$ cat src/rtl/lsu_align_unit.sv
// Load/store alignment unit: turns one MEM-stage access into one or two
// aligned memory beats and returns the lane-aligned, extended load result.
module lsu_align_unit #(
  parameter int XLEN             = 32,
  parameter bit ALLOW_MISALIGNED = 1'b1
) (
  input  logic            clk,
  input  logic            rst_n,
  input  logic            req_valid,
  output logic            req_ready,
  input  logic            req_we,
  input  logic [2:0]      req_funct3,
  input  logic [XLEN-1:0] req_addr,
  input  logic [XLEN-1:0] req_wdata,
  output logic            mem_req,
  output logic            mem_we,
  output logic [XLEN-1:0] mem_addr,
  output logic [XLEN/8-1:0] mem_be,
  output logic [XLEN-1:0] mem_wdata,
  input  logic            mem_ack,
  input  logic [XLEN-1:0] mem_rdata,
  output logic            resp_valid,
  output logic [XLEN-1:0] resp_data,
  output logic            resp_err
);
  localparam int NB   = XLEN / 8;
  localparam int OFFW = $clog2(NB);
  localparam int SW   = OFFW + 2;

  typedef enum logic [1:0] {IDLE, BEAT0, BEAT1, RESP} state_t;

  state_t            state, nxt;
  logic              we_q, spans_q, resp_err_q;
  logic [2:0]        f3_q;
  logic [XLEN-1:0]   addr_q, wdata_q, rd0_q, resp_data_q;

  // request decode, evaluated on the raw request so the decision is ready at accept
  logic [OFFW-1:0]   req_off;
  logic [3:0]        req_size;
  logic              req_spans, req_legal, req_err;

  assign req_off   = req_addr[OFFW-1:0];
  assign req_size  = 4'd1 << req_funct3[1:0];
  assign req_spans = ({2'b00, req_off} + SW'(req_size)) > SW'(NB);

  always_comb begin
    req_legal = 1'b0;
    if (req_we) begin
      case (req_funct3)
        3'b000, 3'b001, 3'b010: req_legal = 1'b1;
        3'b011:                 req_legal = (XLEN == 64);
        default:                req_legal = 1'b0;
      endcase
    end else begin
      case (req_funct3)
        3'b000, 3'b001, 3'b010, 3'b100, 3'b101: req_legal = 1'b1;
        3'b011, 3'b110:                         req_legal = (XLEN == 64);
        default:                                req_legal = 1'b0;
      endcase
    end
  end

  assign req_err = !req_legal || (req_spans && !ALLOW_MISALIGNED);

  // lane placement over a double-width window; the upper half feeds beat 1
  logic [OFFW-1:0]   off_q;
  logic [2*NB-1:0]   be_mask, be_full;
  logic [2*XLEN-1:0] w_full, r_cat;
  logic [XLEN-1:0]   base_addr, sel, ext, ld_res;

  assign off_q     = addr_q[OFFW-1:0];
  assign base_addr = {addr_q[XLEN-1:OFFW], {OFFW{1'b0}}};

  always_comb begin
    be_mask = '0;
    case (f3_q[1:0])
      2'd0:    be_mask = (2*NB)'(8'h01);
      2'd1:    be_mask = (2*NB)'(8'h03);
      2'd2:    be_mask = (2*NB)'(8'h0F);
      default: be_mask = (2*NB)'(8'hFF);
    endcase
  end

  assign be_full = be_mask << off_q;
  assign w_full  = {{XLEN{1'b0}}, wdata_q} << {off_q, 3'b000};
  assign r_cat   = (state == BEAT1) ? {mem_rdata, rd0_q} : {{XLEN{1'b0}}, mem_rdata};
  assign sel     = XLEN'(r_cat >> {off_q, 3'b000});

  always_comb begin
    ext = '0;
    case (f3_q)
      3'b000:  ext = XLEN'($signed(sel[7:0]));
      3'b001:  ext = XLEN'($signed(sel[15:0]));
      3'b010:  ext = XLEN'($signed(sel[31:0]));
      3'b100:  ext = XLEN'(sel[7:0]);
      3'b101:  ext = XLEN'(sel[15:0]);
      3'b110:  ext = XLEN'(sel[31:0]);
      3'b011:  ext = sel;
      default: ext = '0;
    endcase
  end

  assign ld_res = we_q ? '0 : ext;

  always_comb begin
    nxt = state;
    case (state)
      IDLE:    if (req_valid) nxt = req_err ? RESP : BEAT0;
      BEAT0:   if (mem_ack)   nxt = spans_q ? BEAT1 : RESP;
      BEAT1:   if (mem_ack)   nxt = RESP;
      RESP:    nxt = IDLE;
      default: nxt = IDLE;
    endcase
  end

  always_comb begin
    req_ready = (state == IDLE);
    mem_req   = 1'b0;
    mem_we    = 1'b0;
    mem_addr  = '0;
    mem_be    = '0;
    mem_wdata = '0;
    case (state)
      BEAT0: begin
        mem_req   = 1'b1;
        mem_we    = we_q;
        mem_addr  = base_addr;
        mem_be    = be_full[NB-1:0];
        mem_wdata = w_full[XLEN-1:0];
      end
      BEAT1: begin
        mem_req   = 1'b1;
        mem_we    = we_q;
        mem_addr  = base_addr + XLEN'(NB);
        mem_be    = be_full[2*NB-1:NB];
        mem_wdata = w_full[2*XLEN-1:XLEN];
      end
      default: ;
    endcase
  end

  always_ff @(posedge clk or negedge rst_n) begin
    if (!rst_n) begin
      state       <= IDLE;
      we_q        <= 1'b0;
      spans_q     <= 1'b0;
      f3_q        <= '0;
      addr_q      <= '0;
      wdata_q     <= '0;
      rd0_q       <= '0;
      resp_data_q <= '0;
      resp_err_q  <= 1'b0;
    end else begin
      state <= nxt;
      case (state)
        IDLE: if (req_valid) begin
          we_q        <= req_we;
          f3_q        <= req_funct3;
          addr_q      <= req_addr;
          wdata_q     <= req_wdata;
          spans_q     <= req_spans;
          resp_err_q  <= req_err;
          resp_data_q <= '0;
        end
        BEAT0: if (mem_ack) begin
          rd0_q <= mem_rdata;
          if (!spans_q) resp_data_q <= ld_res;
        end
        BEAT1: if (mem_ack) resp_data_q <= ld_res;
        RESP: begin
          resp_data_q <= '0;
          resp_err_q  <= 1'b0;
        end
        default: ;
      endcase
    end
  end

  assign resp_valid = (state == RESP);
  assign resp_data  = resp_data_q;
  assign resp_err   = resp_err_q;
endmodule
$ cat config.mk
export PLATFORM = ihp-sg13g2
export DESIGN_NAME = lsu_align_unit
export DESIGN_NICKNAME = d
export VERILOG_FILES = /design/src/rtl/lsu_align_unit.sv
export SDC_FILE = /design/constraint.sdc
export NUM_CORES = 1
export LEC_CHECK = 0
export BUFFER_PORTS_ARGS = -buffer_cell sg13g2_buf_2
export CAP_MARGIN = 10
export CORE_MARGIN = 18
export CORE_UTILIZATION = 51
export DETAILED_ROUTE_END_ITERATION = 10
export HOLD_SLACK_MARGIN = 0.15
export PLACE_DENSITY = 0.84
export SLEW_MARGIN = 20
export SYNTH_ARGS = -nofsm -noshare
export SYNTH_HDL_FRONTEND = slang
export SYNTH_SLANG_ARGS = --single-unit
$ cat constraint.sdc
create_clock -name clk -period 1.69 [get_ports clk]
set_input_delay 0.169 -clock clk [delete_from_list [all_inputs] [get_ports clk]]
set_output_delay 0.169 -clock clk [all_outputs]
set_load 0.01 [all_outputs]
* Word-level counts from Yosys, hierarchy flattened
Index checks and enable logic that the tools add are counted.
Widths: inputs -> output; s select.
** Word-level totals
- Flip-flop bits (word level) :: 136
- Bits in latches :: 0
- Bits in writable memories :: 0
- ROM bits :: 0
- Bits of input ports :: 104
- Output and inout bits :: 105
- Logic and storage cells :: 75
- Memories :: 0
** Cells by class
- Add/subtract/negate cells :: 2
- $mul :: 0
- Div/mod/pow operators :: 0
- $lt $le $gt $ge :: 1
- Equality and inequality tests :: 19
- Shifts and indexed selects :: 4
- Multiplexer cells :: 25
- Bitwise logic cells :: 0
- Reduce and logical (&&, ||, !) cells :: 15
** Operator list (number)
- $mux 32 :: 5
- $pmux 32 s5 :: 1
- $pmux 32 s2 :: 2
- $pmux 32 s4 :: 1
- $mux 64 :: 1
- $shl 32x5->64 :: 1
- $shr 64x5->32 :: 1
- $add 32x3->32 const B :: 1
- $pmux 8 s3 :: 1
- $eq 3x3->1 const B :: 5
- $eq 3x2->1 const B :: 3
- $mux 2 :: 4
- $ne 2x2->1 const B :: 4
- $pmux 2 s4 :: 1
- $pmux 4 s2 :: 1
- $shl 8x2->8 :: 1
- $mux 1 :: 7
- $eq 2x2->1 const B :: 3
- $eq 3x1->1 const B :: 2
- $logic_not 3->1 :: 2
- $reduce_and 2->1 :: 3
- $reduce_or 3->1 :: 2
- $reduce_or 5->1 :: 1
- $add 2x4->4 :: 1
- other kinds (10) :: 12

* Logic depth before layout (Yosys ltp)
Gate-level depths: netlist (run 1).
- Word-level depth :: 8
- Mapped depth :: 9
- Gate-level depth less buffers :: 5

* Worst setup path before layout (run 1)
Ideal clock, no wire load.
- Path type :: register -> register
- From :: register state[0]
- To :: register resp_data_q[27] (netlist: resp_data[27])
- Setup time :: 122 ps
- Arrival time :: 1138 ps
- Data required time :: 1568 ps
- Slack :: 430 ps
- Stages on the path, launching flop included :: 9
- Path buffers :: 3
- Clock period less this slack :: 1260 ps
- Cells stage by stage :: dfrbpq_1 > buf_8 > nor2b_1 > buf_4 > buf_4 > mux2_1 > mux2_1 > a221oi_1 > nand2_2
** On the way
- Longest elaborated chain between the ends :: 8
- Elaborated cells between the ends (all ways) :: 17
- Those cells by class :: eq/ne: 7; shift: 1; mux: 7; reduce/logical: 2
** RTL lines
- start: declaration :: line 32 : state_t state, nxt;
- start signal: assignment :: line 154 : state <= nxt;
- $eq 2x2->1 :: line 86, 155
- $mux 64 :: line 86 : assign r_cat = (state == BEAT1) ? {mem_rdata, rd0_q} : {{XLEN{1'b0}}, mem_rdata};
- $shr 64x5->32 :: line 87 : assign sel = XLEN'(r_cat >> {off_q, 3'b000});
- $pmux 32 s5 :: line 91 : case (f3_q)
- $mux 32 :: line 103 : assign ld_res = we_q ? '0 : ext;
- $mux 32 :: line 167 : if (!spans_q) resp_data_q <= ld_res;
- $mux 32 :: line 165 : BEAT0: if (mem_ack) begin
- $pmux 32 s4 :: line 155 : case (state)
- end signal: assignment :: line 167
- end signal: assignment :: line 169 : BEAT1: if (mem_ack) resp_data_q <= ld_res;
- end: declaration :: line 35 : logic [XLEN-1:0] addr_q, wdata_q, rd0_q, resp_data_q;
Parallel ways exist; a longest one is shown, timed or not. The select of a mux whose other input is x is not followed.
A chain may end at the register's enable or synchronous reset.

* Final worst setup path (run 1)
- From :: register state[0]
- To :: output port mem_addr[17]
** On the way
- Longest elaborated chain between the ends :: 2
- Elaborated cells between the ends (all ways) :: 3
- Those cells by class :: eq/ne: 2; mux: 1
** RTL lines
- $eq 2x2->1 or $eq 2x1->1 (tied branches) :: line 123 : case (state)
- $pmux 32 s2 * :: line 123
- end: declaration :: line 17 : output logic [XLEN-1:0] mem_addr,
Mark *: on every way between the ends. The rest lies on a longest branch, timed or not.

==> impl_metrics.csv, run 1 <==
group,metric,value,unit
worst_setup_path,cp_max_fo,8,
floorplanning,die_w,209.3,µm
timing,worst_pin_slew,0.3138,ns
worst_setup_path,worst-r2r-cell-count,7,
timing,rsz0062_at_grt,"yes",
synth,synthCells,839,
timing,setup_viol,16,
synth,synth-xor-area-share,2.654,%
placement,hpwlAfterDp,27.19,mm
finish,fin_cells,1262,
finish,nets,1360,
drt,drt-initial-drc-count,599,
floorplanning,tapCellCount,0,
worst_setup_path,critical-path-max-stage-delay,0.26,ns
outcome,violations,"max-fanout violations, negative setup slack",
worst_setup_path,cp_data_required_time,1.52,ns
drt,post_drt_via_cell_ratio,6.524,
timing,slew_viol_final,0,
grt,track_usage,11.79,%
pwr,power-per-cell-area,909.1,nW/µm²
worst_setup_path,critPathSlowestCell,"or4_1",
finish,drive_above_1_share,28.53,%
synth,ys_seq_area_share,43.51,%
pwr,finalPower,19.03,mW
drt,via_count,8233,
clock_network,cts_buffers,49,
worst_setup_path,crit_path_start_kind,"flip-flop",
job,max_cap_violations,0,
synth,yosysWarningCount,1,
clock_network,cts.sinks,136,
finish,fin_area,20930,µm²
synth,synth_compound_area_share,7.931,%
placement,dp_cells,1074,
synth,muxShareOfSynthArea,24.23,%
clock_network,clock_path_buffers,3,
grt,antenna_found_initial,0,
timing,fmax,566.5,MHz
synth,synth_comb_area_leader,"multiplexers",
timing,setup_slack,-0.07534,ns
timing,relSlewSlack,87.49,%
pwr,ir_drop,0.01587,V
clock_network,clock_latency,0.37,ns
outcome,outcome,"finished with violations",
synth,syn_area,15310,µm²
worst_setup_path,cp_data_arrival_time,1.60,ns
grt,grt_max_degree,17,
drt,drt_wl_total,40.38,mm
clock_network,tritoncts,"done",
floorplanning,fp-row-count,45,
clock_network,clockRootBuffer,"buf_8",
synth,ys_types,38,
floorplanning,ios,209,
placement,place_area,17160,µm²
drt,ant_nets,0,
synth,synthSimpleGateAreaFrac,14.78,%
timing,period_share,104.5,%
timing,finClkSkew,0.01205,ns
grt,overflow,0,
grt,grt_pass1_wl,60.00,mm
worst_setup_path,crit_top_cell,"buf_2",
floorplanning,dieArea,43800,µm²
synth,avgSynthCellArea,18.25,µm²
drt,drc_errors,0,
timing,hold_slack,0.2258,ns
worst_setup_path,path_cells,"nand2b_2, or4_1, buf_2, buf_8, nor4_2, xnor2_1, nor2_1, buf_2",
finish,layout-area-overhead-vs-synth,36.69,%
floorplanning,core,29390,µm²
synth,synth_flop_cell,"dfrbpq_1",
finish,diodes,0,
worst_setup_path,crit_type,"flip-flop to primary output",
pwr,leakage,744.9,nW
timing,final-hold-violation-count,0,
drt,routedWlPerCell,31.99,µm
placement,numPortBuffers,206,
floorplanning,initial_utilization,52.10,%
drt,dr.pass1.iters,6,
timing,period_needed,1.765,ns
placement,gp_congestion,0.5542,
worst_setup_path,crit_path_end_kind,"primary output",
hold_path,hp-class,"primary input to asynchronous set/reset pin",
timing,drv_fanout,1,
placement,pre_cts_ws,0.1834,ns
clock_network,clkTransAtPathRegs,0.03,ns
grt,first_global_vias,8155,
synth,ys_ff_latch,136,
clock_network,htree_levels,5,
floorplanning,die_h,209.3,µm
==> cell usage in the layout (no fill, tap or decap), drive strengths merged <==
master	Yosys	routed
and2	12	12
a221oi	16	16
or3	1	1
dfrbpq	136	136
a21o	3	3
xnor2	23	23
inv	32	40
nand3	11	11
buf	80	392
xor2	5	5
a22oi	33	33
nor3	16	16
nand2	78	78
mux4	15	15
and4	6	6
a21oi	32	32
and3	4	4
nor4	10	10
nor2b	20	20
nand2b	17	17
nand4	7	7
dlygate4sd3	0	102
nand3b	2	2
or2	2	2
or4	3	3
o21ai	32	32
nor2	69	69
tielo	1	2
mux2	173	173
==> cell usage after synthesis (all sizes together), types with 15 or more instances <==
library cell | number | share of area [%]
mux2 | 173 | 20
dfrbpq | 136 | 44
buf | 80 | 5.7
nand2 | 78 | 3.9
nor2 | 69 | 3.3
a22oi | 33 | 2.3
a21oi | 32 | 1.9
inv | 32 | 1.1
o21ai | 32 | 1.9
xnor2 | 23 | 2.2
nor2b | 20 | 1.2
nand2b | 17 | 1.1
a221oi | 16 | 1.5
nor3 | 16 | 1.0
mux4 | 15 | 3.7
==> sequential cells by signal (all words and copies together), names as in the netlist <==
signal     cells
resp_err       1
wdata_q       32
state          2
spans_q        1
rd0_q         32
f3_q           3
resp_data     32
we_q           1
addr_q        32
==> worst max-delay path, delay by kind of cell, from the launching register on <==
family	cells	cell delay (ns)
XOR/XNOR	1	0.11
flip-flops	1	0.22
buffers and inverters	3	0.31
AND/OR/NAND/NOR	4	0.60
==> power by group <==
part	switching [mW]	internal [mW]	total (mW)
Combinational	3.66	3.84	7.50
Clock	1.21	2.82	4.03
Sequential	0.901	6.60	7.50
==> worst paths after layout <==
path	from	to	slack (ns)
worst max-delay path	state[0]	mem_addr[17]	-0.08
worst min-delay path	rst_n	resp_data[6]	0.23
worst max register to register	addr_q[0]	resp_data[29]	0.15
worst min register to register	resp_data[7]	resp_data[7]	0.28
max in group asynchronous	rst_n	rd0_q[15]	1.04
min in group clk	mem_ack	rd0_q[31]	0.27
==> cell families after synthesis <==
kind of cell / count (synthesis)
AND/OR/NAND/NOR: 258
multiplexers: 188
flip-flops: 136
AO/OA/AOI/OAI: 116
buffers and inverters: 112
XOR/XNOR: 28
other: 1
==> cell type report <==
class	count	area [µm²]
Inverter	32	179.6
Timing Repair Buffer	445	4716
Clock inverter	8	43.55
Tie cell	2	14.52
Sequential cell	136	6692
Multi-Input combinational cell	590	7784
Clock buffer	49	1504
Fill cell	1166	8461
==> through the flow <==
| stage | setup TNS (ns) | util (%) |
|---|---|---|
| 2_1_floorplan | 0 | - |
| 3_3_place_gp | 0 | 58.36 |
| 3_5_place_dp | 0 | 58.36 |
| 4_1_cts | -0.004588 | 70.45 |
| 5_1_grt | -2.605 | 71.22 |
| 6_report | -0.4411 | 71.22 |
==> what timing repair did <==
action,in CTS,in global routing
pin swaps,10,14
hold buffers,102,0
hold endpoints to repair,116,0
setup buffers,14,16
endpoints found under the setup margin,51,54
gates resized for setup,45,32
==> metal layers <==
layer   up-vias  GRT usage (%)  wire length, µm
Metal5        -              0                2
Metal4        2         0.8731             2790
Metal3      432          16.55            16300
Metal2     3882          31.61            21280
Metal1     3917              -                -
(Power assumes the default switching activity.)
==> inputs of run 2 (changes only) <==
--- a/config.mk
+++ b/config.mk
@@ -7,7 +7,7 @@
 export LEC_CHECK = 0
 export BUFFER_PORTS_ARGS = -buffer_cell sg13g2_buf_2
 export CAP_MARGIN = 10
-export CORE_MARGIN = 18
+export CORE_MARGIN = 20
 export CORE_UTILIZATION = 51
 export DETAILED_ROUTE_END_ITERATION = 10
 export HOLD_SLACK_MARGIN = 0.15
==> run 2 against run 1 <==
Effect of this change: the run still ends with max-fanout violations, negative setup slack unresolved; clock skew shrank 0.0048 ns; global-route usage shrank 0.19 points; combinational power grew 2%; worst hold slack lost 0.020 ns; critical path depth is the same; final cell count grew 0.87%; critical path type unchanged; critical endpoint is now mem_addr[23]; largest cell class unchanged.
==> impl_metrics.csv, run 2 (synthesized netlist as in run 1, its figures left out) <==
group,metric,value,unit
grt,track_usage,11.60,%
timing,drv_fanout,1,
pwr,leakage,744.6,nW
drt,post_drt_via_cell_ratio,6.668,
floorplanning,fp-row-count,45,
worst_setup_path,crit_top_cell,"buf_8",
pwr,intPower,13.29,mW
floorplanning,die_h,213.3,µm
drt,drt_wl_total,41.62,mm
placement,gp_congestion,0.5488,
drt,drt-initial-drc-count,602,
clock_network,cts_buffers,49,
finish,regArea,6690,µm²
drt,ant_nets,0,
worst_setup_path,critical-path-max-stage-delay,0.27,ns
placement,hpwlAfterDp,28.29,mm
worst_setup_path,crit_path_end_kind,"primary output",
pwr,p_sw,5.896,mW
timing,finClkSkew,0.007206,ns
timing,finalSetupTns,-0.6125,ns
timing,slew_viol_final,0,
timing,period_needed,1.785,ns
worst_setup_path,path_cells,"nand2_1, or4_1, buf_8, buf_8, nor3_2, xnor2_1, nor2_1, buf_2",
worst_setup_path,critPathLaunch,"addr_q[8]",
grt,grt_pass1_wl,59.74,mm
floorplanning,dieArea,45490,µm²
worst_setup_path,cp_data_required_time,1.52,ns
pwr,finalPower,19.19,mW
finish,layout_commonest_cell,"buf_2",
clock_network,clkTransAtPathRegs,0.03,ns
grt,first_global_vias,8143,
job,max_cap_violations,0,
clock_network,cts.sinks,136,
drt,dr.pass1.iters,5,
grt,grt_max_degree,17,
placement,pre_cts_ws,0.2066,ns
finish,multi_input_area,7767,µm²
placement,numPortBuffers,206,
pwr,switching_share,30.73,%
finish,layout-area-overhead-vs-synth,37.03,%
timing,final-hold-violation-count,0,
clock_network,clock_latency,0.37,ns
worst_setup_path,cp_data_arrival_time,1.62,ns
timing,rsz0062_at_grt,"yes",
drt,drc_errors,0,
timing,setup_slack,-0.09512,ns
grt,overflow,0,
drt,via_count,8488,
timing,hold_slack,0.2059,ns
floorplanning,initial_utilization,52.10,%
worst_setup_path,cp_max_fo,8,
timing,fmax,560.2,MHz
finish,drive_above_1_share,27.42,%
pwr,p_clk_share,21.1,%
worst_setup_path,critPathSlowestCell,"or4_1",
grt,antenna_found_initial,0,
pwr,p_seq_share,39.2,%
worst_setup_path,timing.rr.start,"state[1]",
finish,layout_common_cells,"buf_2, mux2_1, dfrbpq_1, buf_1, dlygate4sd3_1",
pwr,power-per-cell-area,914.5,nW/µm²
timing,relSlewSlack,85.48,%
pwr,pwr-share-comb,39.7,%
finish,diodes,0,
timing,setup_viol,16,
floorplanning,ios,209,
floorplanning,core,29390,µm²
floorplanning,die_w,213.3,µm
finish,n_fill_cell,1173,
clock_network,htree_levels,5,
floorplanning,tapCellCount,0,
clock_network,tritoncts,"done",
worst_setup_path,crit_path_start_kind,"flip-flop",
worst_setup_path,crit_type,"flip-flop to primary output",
clock_network,clockRootBuffer,"buf_8",
timing,worst_pin_slew,0.3640,ns
finish,nets,1371,
pwr,ir_drop,0.01489,V
clock_network,clock_path_buffers,3,
hold_path,hp-class,"primary input to asynchronous set/reset pin",
drt,routedWlPerCell,32.69,µm
outcome,outcome,"finished with violations",
outcome,violations,"max-fanout violations, negative setup slack",
timing,period_share,105.6,%
## run 2: final cells by class
class / count / share of cell area [%]
multi-input cells: 590 / 37.02
flip-flops and latches: 136 / 31.88
repair buffers: 456 / 22.82
clock buffers: 49 / 7.168
inverters: 32 / 0.8387
clock inverters: 8 / 0.2075
tie cells: 2 / 0.06917
## run 2: worst paths after layout
check                                      to  slack, ns  cells after the start
min in group clk                 resp_data[3]       0.29                      2
worst max-delay path             mem_addr[23]       -0.1                      8
worst min register to register   resp_data[3]       0.29                      2
max in group asynchronous       resp_data[21]       1.07                      3
worst min-delay path              wdata_q[11]       0.21                      2
worst max register to register  resp_data[29]       0.13                      7
## run 2: per-layer routing
layer / GRT usage, % / wire length (µm)
Metal2: 31.06 / 21730
Metal3: 16.35 / 16740
Metal4: 0.7950 / 3123
Metal5: 0 / 30
## run 2: critical path: cells and delay by family (launching register included)
family	cells	cell delay, ns
AND/OR/NAND/NOR	4	0.61
buffers and inverters	3	0.30
flip-flops	1	0.23
XOR/XNOR	1	0.11
## run 2: through the flow
step / instances / util [%] / instance area [µm²]
after floorplan: 840 / - / 15320
after global placement: 1089 / 58.82 / 17290
after detailed placement: 1089 / 58.82 / 17290
after CTS: 1259 / 70.55 / 20740
after global routing: 1273 / 71.39 / 20980
final: 1273 / 71.39 / 20980
## run 2: what timing repair did
| item | 4_1_cts | 5_1_grt |
|---|---|---|
| pin swaps | 9 | 14 |
| gates resized for setup | 30 | 29 |
| hold endpoints to repair | 117 | 0 |
| hold buffers | 103 | 0 |
| endpoints found under the setup margin | 41 | 47 |
| setup buffers | 10 | 15 |
## run 2: power by group through the flow
stage          registers [mW]  logic (mW)  clock network [mW]
2_1_floorplan            7.17        4.96                   0
3_3_place_gp             7.44        6.75                   0
3_5_place_dp             7.49        6.88                   0
4_1_cts                  7.46        7.25                4.03
5_1_grt                  7.65        8.13                4.20
6_report                 7.52        7.62                4.06
==> inputs of run 3 (changes only) <==
--- a/config.mk
+++ b/config.mk
@@ -12,6 +12,7 @@
 export DETAILED_ROUTE_END_ITERATION = 10
 export HOLD_SLACK_MARGIN = 0.15
 export PLACE_DENSITY = 0.84
+export RECOVER_POWER = 100
 export SLEW_MARGIN = 20
 export SYNTH_ARGS = -nofsm -noshare
 export SYNTH_HDL_FRONTEND = slang
==> run 3 against run 2 <==
Effect of this change: the run still ends with max-fanout violations, negative setup slack unresolved; global-route usage is the same; non-clock buffer count is the same; register-to-register slack lost 0.13 ns; critical path depth shrank 1; via count shrank 1.1%; sequential power is essentially flat; final cell count is the same; wire length shrank 0.13%; total power shrank 0.88%; critical path type unchanged; critical endpoint is now mem_addr[13]; largest power group is now registers.
==> impl_metrics.csv, run 3 (synthesized netlist as in run 1, its figures left out) <==
group,metric,value,unit
timing,rsz0062_at_grt,"yes",
timing,relSlewSlack,85.75,%
grt,first_global_vias,8143,
floorplanning,tapCellCount,0,
drt,dr.pass1.iters,4,
floorplanning,dieArea,45490,µm²
finish,fin_cells,1273,
timing,period_needed,1.777,ns
drt,drc_errors,0,
worst_setup_path,cp_num_buf_inv,2,
timing,final-hold-violation-count,0,
hold_path,hold-path-endpoint,"resp_data[3]",
worst_setup_path,critical-path-max-stage-delay,0.24,ns
clock_network,clock_latency,0.37,ns
worst_setup_path,r2r-end,"resp_data[29]",
drt,drt_wl_total,41.56,mm
clock_network,cts_buffers,49,
finish,layout_commonest_cell,"buf_2",
placement,gp_congestion,0.5488,
timing,finClkSkew,0.008094,ns
floorplanning,ios,209,
finish,nets,1371,
outcome,violations,"max-fanout violations, negative setup slack",
clock_network,clock_path_buffers,3,
clock_network,tritoncts,"done",
drt,post_drt_via_cell_ratio,6.595,
worst_setup_path,crit_path_start_kind,"flip-flop",
floorplanning,fp-row-count,45,
finish,fin_area,20860,µm²
finish,layout-area-overhead-vs-synth,36.21,%
timing,drv_fanout,1,
pwr,ir_drop,0.01490,V
pwr,power-per-cell-area,911.9,nW/µm²
worst_setup_path,critPathSlowestCell,"nor4_2",
grt,overflow,0,
worst_setup_path,crit_type,"flip-flop to primary output",
placement,hpwlAfterDp,28.29,mm
floorplanning,initial_utilization,52.10,%
grt,antenna_found_initial,0,
floorplanning,die_h,213.3,µm
grt,track_usage,11.60,%
floorplanning,die_w,213.3,µm
grt,grt_max_degree,17,
placement,pre_cts_ws,0.2066,ns
worst_setup_path,timing.rr.start,"state[1]",
timing,setup_viol,16,
drt,routedWlPerCell,32.65,µm
worst_setup_path,cp_data_required_time,1.52,ns
timing,worst_pin_slew,0.3574,ns
timing,finalSetupTns,-0.5471,ns
hold_path,hp-class,"flip-flop to flip-flop",
hold_path,hold-path-cell-count,2,
clock_network,clkTransAtPathRegs,0.02,ns
worst_setup_path,r2r_setup_slack,0,ns
placement,dp_cells,1089,
worst_setup_path,cp_max_fo,4,
timing,setup_slack,-0.08677,ns
clock_network,clockRootBuffer,"buf_8",
worst_setup_path,path_delay_family,"simple AND/OR/NAND/NOR gates",
clock_network,cts.sinks,136,
worst_setup_path,cp_data_arrival_time,1.61,ns
placement,numPortBuffers,206,
hold_path,hold_start,"resp_data[3]",
worst_setup_path,worst-r2r-cell-count,7,
finish,diodes,0,
floorplanning,core,29390,µm²
finish,layout_common_cells,"buf_2, mux2_1, buf_1, dfrbpq_1, dlygate4sd3_1",
timing,slew_viol_final,0,
grt,grt_pass1_wl,59.74,mm
worst_setup_path,crit_path_end_kind,"primary output",
outcome,outcome,"finished with violations",
drt,via_count,8396,
pwr,leakage,743.8,nW
clock_network,htree_levels,5,
placement,place_area,17290,µm²
timing,fmax,562.8,MHz
finish,drive_above_1_share,23.17,%
drt,ant_nets,0,
job,max_cap_violations,0,
finish,n_fill_cell,1200,
worst_setup_path,path_cells,"nand4_1, buf_2, nor4_2, nand4_1, xor2_1, nor2_1, buf_2",
drt,drt-initial-drc-count,552,
timing,period_share,105.1,%
pwr,finalPower,19.02,mW
-- run 3: metrics by stage --
stage / utilization (%) / hold WS (ns)
floorplan: - / 0.2660
global placement: 58.82 / 0.2748
detailed placement: 58.82 / 0.2755
CTS: 70.55 / 0.2092
global route: 70.96 / 0.3050
finish: 70.96 / 0.2843
-- run 3: what timing repair did --
item	in CTS	in global routing
pin swaps	9	14
gates resized for setup	30	29
setup buffers	10	15
setup endpoints to repair	41	47
gates cloned	0	0
hold endpoints to repair	117	0
hold buffers	103	0
-- run 3: final cells by class --
cell class                 count  area (µm²)  share of cell area (%)
multi-input combinational    590        7755                   37.18
inverter                      32       176.0                  0.8438
sequential                   136        6690                   32.07
clock buffer                  49        1504                   7.211
tie                            2       14.52                 0.06959
clock inverter                 8       43.55                  0.2088
timing repair buffer         456        4676                   22.42
-- run 3: power by group --
part	switching [mW]	internal (mW)
registers	0.911	6.60
logic	3.72	3.75
clock network	1.23	2.82
total	5.86	13.2
-- run 3: worst max-delay path by stage --
stage | start | to | slack [ns] | cells after the start
3_5_place_dp | state[1] | resp_data[26] | 0.21 | 7
3_3_place_gp | addr_q[10] | mem_addr[27] | 0.24 | 7
2_1_floorplan | state[0] | resp_data[27] | 0.43 | 8
4_1_cts | addr_q[4] | mem_addr[25] | -0.05 | 8
5_1_grt | addr_q[2] | mem_addr[13] | -0.26 | 7
6_report | addr_q[2] | mem_addr[13] | -0.09 | 7
-- run 3: metal layers --
layer   global-route usage (%)  vias to the layer above  routed length, µm
Metal5                       0                        -                  1
Metal3                   16.35                      469              16680
Metal1                       -                     3940                  -
Metal4                  0.7950                        2               3166
Metal2                   31.06                     3985              21720
-- run 3: worst min-delay path: stages (launching register included) --
cell and delay (ns):
dfrbpq_1 0.17, nand2_1 0.03, nand2_1 0.04
